### config.mk
export PLATFORM = asap7
export DESIGN_NAME = cc_coef_loader
export DESIGN_NICKNAME = d
export VERILOG_FILES = /design/src/rtl/cc_coef_loader.sv
export SDC_FILE = /design/constraint.sdc
export NUM_CORES = 2
export LEC_CHECK = 0
export BUFFER_PORTS_ARGS = -buffer_cell BUFx2_ASAP7_75t_R
export CAP_MARGIN = 10
export CORE_UTILIZATION = 50
export CORNER = TC
export CTS_CLUSTER_DIAMETER = 15
export DETAILED_ROUTE_END_ITERATION = 8
export GPL_ROUTABILITY_DRIVEN = 0
export PLACE_DENSITY = 0.77
export SLEW_MARGIN = 0
export SYNTH_ARGS = -nofsm -noshare
export SYNTH_HDL_FRONTEND = slang
export SYNTH_SLANG_ARGS = --single-unit
### constraint.sdc
# times in ps, capacitances in fF
create_clock -name clk_i -period 3890 [get_ports clk_i]
set_clock_uncertainty 10 [all_clocks]
set_input_delay 1167 -clock clk_i [delete_from_list [all_inputs] [get_ports clk_i]]
set_output_delay 1167 -clock clk_i [all_outputs]
set_load 3 [all_outputs]
### src/rtl/cc_coef_loader.sv
// cc_coef_loader: double-buffered colour-correction coefficient bank.
// CSR writes land in a shadow bank while unlocked. Raising the lock arms a
// commit, and the next start-of-frame copies the whole shadow bank into the
// active bank so that a frame never sees a half-updated matrix.
// Optional build macro CC_COEF_LOADER_TIMEOUT_EN: a pending commit is forced
// through after TIMEOUT cycles when no start-of-frame arrives.
module cc_coef_loader #(
  parameter int unsigned COEF_CNT    = 12,
  parameter int unsigned COEF_W      = 32,
  parameter int unsigned COEF_FRAC_W = 16,
  parameter int unsigned TIMEOUT     = 1000000
) (
  input  logic                       clk_i,
  input  logic                       rst_i,
  input  logic                       coef_lock_i,
  input  logic [3:0]                 coef_sel_i,
  input  logic [COEF_W-1:0]          coef_i,
  input  logic                       sof_i,
  output logic [COEF_CNT*COEF_W-1:0] coef_o,
  output logic                       pending_o,
  output logic                       applied_o,
  output logic                       cancel_o
);

  // 1.0 in the fixed-point coefficient format (matrix diagonal at reset)
  localparam logic [COEF_W-1:0] COEF_ONE = {{(COEF_W-1){1'b0}}, 1'b1} << COEF_FRAC_W;

  typedef enum logic [1:0] {
    ST_EDIT,
    ST_HOLD,
    ST_APPLIED
  } state_e;

  state_e            state_q;
  logic              lock_q;
  logic              pending_q;
  logic              applied_q;
  logic              cancel_q;
  logic [COEF_W-1:0] shadow_q [COEF_CNT];
  logic [COEF_W-1:0] active_q [COEF_CNT];

  logic              lock_rise;
  logic              lock_fall;
  logic              sel_valid;
  logic              timeout_hit;

  // Lock edge detection against the previous-cycle lock, plus index range check
  always_comb begin
    lock_rise = coef_lock_i & ~lock_q;
    lock_fall = ~coef_lock_i & lock_q;
    sel_valid = (32'(coef_sel_i) < COEF_CNT);
  end

`ifdef CC_COEF_LOADER_TIMEOUT_EN
  localparam int unsigned CNT_W = $clog2(TIMEOUT + 1);

  logic [CNT_W-1:0] cnt_q;

  // Saturating wait counter, cleared when a commit is armed
  always_ff @(posedge clk_i or posedge rst_i) begin
    if (rst_i) begin
      cnt_q <= '0;
    end else if (state_q == ST_EDIT && lock_rise) begin
      cnt_q <= '0;
    end else if (state_q == ST_HOLD && cnt_q != '1) begin
      cnt_q <= cnt_q + 1'b1;
    end
  end

  assign timeout_hit = (state_q == ST_HOLD) && (cnt_q == CNT_W'(TIMEOUT - 1));
`else
  assign timeout_hit = 1'b0;
`endif

  // Commit FSM with shadow/active banks and registered status pulses
  always_ff @(posedge clk_i or posedge rst_i) begin
    if (rst_i) begin
      state_q   <= ST_EDIT;
      lock_q    <= 1'b0;
      pending_q <= 1'b0;
      applied_q <= 1'b0;
      cancel_q  <= 1'b0;
      for (int unsigned i = 0; i < COEF_CNT; i++) begin
        if (i == 0 || i == 4 || i == 8) begin
          shadow_q[i] <= COEF_ONE;
          active_q[i] <= COEF_ONE;
        end else begin
          shadow_q[i] <= '0;
          active_q[i] <= '0;
        end
      end
    end else begin
      lock_q    <= coef_lock_i;
      applied_q <= 1'b0;
      cancel_q  <= 1'b0;
      case (state_q)
        ST_EDIT: begin
          if (sel_valid) begin
            shadow_q[coef_sel_i] <= coef_i;
          end
          // sof_i is deliberately not looked at here, so an sof coinciding
          // with the lock rise cannot commit
          if (lock_rise) begin
            state_q   <= ST_HOLD;
            pending_q <= 1'b1;
          end
        end
        ST_HOLD: begin
          // Unlocking takes priority over a coincident start-of-frame
          if (lock_fall) begin
            state_q   <= ST_EDIT;
            pending_q <= 1'b0;
            cancel_q  <= 1'b1;
          end else if (sof_i || timeout_hit) begin
            for (int unsigned i = 0; i < COEF_CNT; i++) begin
              active_q[i] <= shadow_q[i];
            end
            state_q   <= ST_APPLIED;
            pending_q <= 1'b0;
            applied_q <= 1'b1;
          end
        end
        ST_APPLIED: begin
          if (lock_fall) begin
            state_q <= ST_EDIT;
          end
        end
        default: begin
          state_q   <= ST_EDIT;
          pending_q <= 1'b0;
        end
      endcase
    end
  end

  // Flatten the active bank onto the output bus, index i at slot i
  always_comb begin
    coef_o = '0;
    for (int unsigned i = 0; i < COEF_CNT; i++) begin
      coef_o[i*COEF_W +: COEF_W] = active_q[i];
    end
  end

  assign pending_o = pending_q;
  assign applied_o = applied_q;
  assign cancel_o  = cancel_q;

endmodule

== Word level (Yosys, flattened, before mapping) ==
Index checks and enable logic that the tools add are counted.
Storage, ports and cells
  latch bits: 0
  bits in writable memories: 0
  memories kept: 0
  memory bits (read-only): 0
  input port bits: 40
  output and inout port bits: 387
  register bits after elaboration: 774
  logic and storage cells: 67
Cells by class
  divide/modulo/power cells: 0
  bitwise logic cells: 7
  mux-type cells: 17
  eq/ne operators: 5
  multiply operators: 0
  add/subtract/negate cells: 0
  reduce and logical (&&, ||, !) cells: 6
  $lt $le $gt $ge: 3
  shift operators: 0
Operator list (number)
  384-bit bitwise mux: 1
  32-bit demux with 4-bit select: 1
  32-bit 2-to-1 mux: 1
  3-bit AND reduction: 3
  1-bit 2-to-1 mux: 8
  2-bit 2-to-1 mux: 4
  2-bit one-hot mux with 3 select lines: 1
  5-bit >= comparator (second input constant): 1
  5-bit by 1-bit < comparator with 1-bit output (second input constant): 1
  4-bit NOT with 5-bit output: 1
  4-bit < comparator (second input constant): 1
  2-bit inequality test (second input constant): 2
  1-bit NOT: 4
  3-bit inequality test (second input constant): 1
  1-bit one-hot mux with 3 select lines: 1
  1-bit AND: 2
  2-bit by 1-bit equality test with 1-bit output (second input constant): 1
  2-bit equality test (second input constant): 1
  2-bit logical NOT: 1
  2-bit AND reduction: 1
  1-bit logical AND: 1

== Depth between registers and ports, before layout ==
  depth in word-level cells: 6
  mapped depth: 8
  depth with buffers taken out: 4

== Worst setup path after synthesis ==
OpenSTA, ideal clock, no wires.
  kind: input -> register
  start point: in coef_sel_i[2]
  end point: reg shadow_q[231] (netlist bit)
  setup slack: 2523.4 ps
  buffers on the path: 3
  arrival: 1337.8 ps
  required time: 3861.2 ps
  library setup time: 18.8 ps
  cell stages on the path: 7
  cells stage by stage: BUFx3 INVx1 OR5x1 BUFx3 BUFx3 NAND2x1 OA21x2
On the way
  cells in the longest elaborated chain, start to end: 6
  elaborated cells on any way between the ends: 9
  classes of those cells: 3 x order compare; 3 x mux; 1 x bitwise; 2 x reduce/logical
Ends and longest elaborated chain
  start, declared: line 16  | input logic [3:0] coef_sel_i,
  4-bit NOT with 5-bit output (implied by the code): line 99  | shadow_q[coef_sel_i] <= coef_i;
  5-bit >= comparator (implied by the code) or 5-bit by 1-bit < comparator with 1-bit output (tied branches): line 99
  1-bit logical AND (implied by the code): line 99
  32-bit 2-to-1 mux (implied by the code): line 99
  32-bit demux with 4-bit select: line 99
  384-bit bitwise mux: line 99
  end signal, assigned by index: line 99
  end, declared: line 39  | logic [COEF_W-1:0] shadow_q [COEF_CNT];
Parallel ways exist; a longest one is shown, timed or not.
A chain may end at the register's enable or synchronous reset.

== Final worst setup path ==
  start point: in coef_lock_i
  end point: reg active_q (netlist bit coef_o[260])
On the way
  cells in the longest elaborated chain, start to end: 4
Ends and longest elaborated chain
  start, declared: line 15  | input logic coef_lock_i,
  1-bit NOT: line 50  | lock_fall = ~coef_lock_i & lock_q;
  1-bit AND: line 50
  1-bit NOT (no source line)
  3-bit AND reduction (no source line)
  end signal, assigned by index: line 116  | active_q[i] <= shadow_q[i];
  end, declared: line 40  | logic [COEF_W-1:0] active_q [COEF_CNT];
Every way passes these cells.

==> flow_summary.ini <==
[run_status]
status = complete, no violations

[power]
power_density_nw_per_um2 = 1710
p_leak_nw = 375
ir_drop_mv = 0.635
p_total_uw = 949

[synth]
ys_seq_area_share_pct = 60.9
synth.top_cell.area_share_pct = 60.9
ys_ff_latch = 774
synthFlopType = DFFASRHQNx1
synthTopCellsByArea = DFFASRHQNx1, OA21x2, NAND2x1
synth_common_cells = DFFASRHQNx1, NAND2x1, OA21x2
synth_cells = 2938
ys_warn_count = 1
synth.cell_area_um2 = 482
avgSynthCellArea_um2 = 0.164
yosysUniqueCellTypes = 22
synth_top_area_cell = DFFASRHQNx1
async_flop_share_pct = 100
yosysMostFrequentCell = DFFASRHQNx1

[min_path]
hp-class = reg -> reg
hold_depth = 2

[flow_run]
max-cap-violations = 0

[clock_network]
clk_path_buf_depth = 3
cts_made_buffers = 42
hold_buffers = 0
cts_setup_buffers = 0
clkSlewWorstSetupHoldPaths_ps = 18
htree_levels = 2
ctsResizeCount = 0
cts_tree = done
cts.sinks = 774
clockRootBuffer = BUFx8
clock_latency_ps = 100

[route]
wl_um = 10700
wl_m3_um = 5170
m4_wirelength_um = 1650
postRouteAntennaNets = 0
first_pass_iters = 4
drc_errors = 0
first_iter_violations = 967
vias = 30500
m2Wirelength_um = 3580
drt-vias-per-instance = 7.07
wl_per_cell_um = 2.48
highest_layer = M6

[layout]
area_growth_pct = 15.1
fillers = 4676
num_antenna_cells = 0
drive_above_1_share_pct = 32.3
nets = 4046
design_area_um2 = 554

[worst_setup_path]
crit_slowest_cell = BUFx3
crit_cells = 7
crit_arrival_ps = 1864
slowest_delay_ps = 133
r2r_cells = 6
crit_fanout = 127
required_ps = 3954
cp-end-kind = flop
crit_type = in -> reg
crit_family = buffers and inverters
path_cells = BUFx2 > OR2x2 > AND4x2 > BUFx6f > BUFx3 > BUFx6f > OA21x2
crit_top_cell = BUFx6f
start_kind = primary input
path_buf_inv = 4

[floorplan]
dieArea_um2 = 1090
core_um2 = 954
initial_utilization_pct = 50.5
floorplan.rows = 114
die_y_um = 33.0
io_pins = 427
die_x_um = 33.0

[placement]
io_buffers = 426
dp_hpwl_um = 6870
placed_area_um2 = 535

[timing]
hold_violations = 0
rsz0062_at_grt = no
max_freq_mhz = 555
setup_tns_ps = 0
max_slew_margin_pct = 4.41
maxSlewViolCount = 0
period_share_pct = 46.3
finalSetupViolCount = 0
min_period_ps = 1800
worst_pin_slew_ps = 306

[global_route]
grt_max_degree = 129
first_global_vias = 26000
grt-ovfl-total = 0
grt_util_all_layers_pct = 11.6
grt_pass1_wl_um = 15700
==> cells by family after synthesis <==
group / after synthesis / synth area share, %
flops: 774 / 60.9
compound gates: 773 / 16.4
simple gates: 790 / 14.4
buf+inv: 600 / 8.25
other cells: 1 / 0.00908
==> flip-flops by register name (all words and copies together), names as in the netlist <==
| signal | flops |
|---|---|
| lock_q | 1 |
| shadow_q | 384 |
| state_q | 2 |
| cancel_o | 1 |
| pending_o | 1 |
| applied_o | 1 |
| coef_o | 384 |
==> path summary, 6_finish.rpt <==
path / startpoint / to / slack, ps
max in group asynchronous: rst_i / coef_o[0]$_DFFE_PP0P_ / 2514
hold / removal: shadow_q[259]$_DFFE_PP0P_ / coef_o[99]$_DFFE_PP0P_ / 52
hold reg to reg: shadow_q[259]$_DFFE_PP0P_ / coef_o[99]$_DFFE_PP0P_ / 52
min in group asynchronous: rst_i / shadow_q[152]$_DFFE_PP0P_ / 1074
setup / recovery: coef_lock_i / coef_o[260]$_DFFE_PP0P_ / 2090
setup reg to reg: state_q[0]$_DFFE_PP0P_ / coef_o[260]$_DFFE_PP0P_ / 3083
==> power by group <==
| part | total, mW | internal, mW | switching, mW |
|---|---|---|---|
| Combinational | 0.340 | 0.163 | 0.177 |
| Sequential | 0.436 | 0.383 | 0.0530 |
| Clock | 0.173 | 0.0905 | 0.0826 |
| Total | 0.949 | 0.636 | 0.312 |
==> area by class of cell <==
type	instances	area, um2	share of cell area, %
well taps	286	8.34	1.50
clock inverters	11	1.75	0.316
inverters	396	17.4	3.14
flip-flops and latches	774	293	52.9
tie cells	774	33.9	6.11
repair buffers	455	34.4	6.21
multi-input cells	1563	148	26.8
clock buffers	64	16.6	3.00
==> layout by cell type, fill, tap and decap left out <==
cell type and n:
DFFASRHQNx1 774, TIEHIx1 774, NAND2x1 769, OA21x2 769, BUFx2 429, INVx1 395, BUFx16f 38, BUFx3 20
BUFx8 17, OR5x1 9, BUFx6f 8, BUFx10 6, INVx3 5, AND3x1 3, OR4x1 3, INVx8 3
AO22x1 2, CKINVDCx5p33 2, NAND2x2 1, OR2x2 1, AO21x1 1, AND2x2 1, AND4x2 1, AO32x1 1
NOR2x1 1, OR3x1 1, INVx5 1, CKINVDCx6p67 1, BUFx24 1
==> per-layer routing <==
layer  up-vias  global-route usage [%]
M4         340                    3.35
M5           4                    2.21
M6           0                       0
M2       17400                    29.1
M3        2345                    22.9
M7           -                       0
M1       10400                       -
==> worst register-to-register path, stage delays in order (launching register included) <==
cell         delay [ps]
DFFASRHQNx1          86
INVx1                29
AND4x2              136
BUFx6f              101
BUFx3               199
BUFx6f              101
OA21x2              119
==> stage by stage <==
step / utilization (%) / worst slack, ps / std cells / hold WS, ps
floorplan: - / 1238 / 3711 / 60.7
CTS: 58.0 / 2169 / 4322 / 52.0
global placement: 56.1 / 2066 / 4247 / 61.7
global route: 58.1 / 2125 / 4323 / 53.8
detailed placement: 56.1 / 2064 / 4247 / 62.0
finish: 58.1 / 2090 / 4323 / 51.6
(Power assumes the default switching activity.)
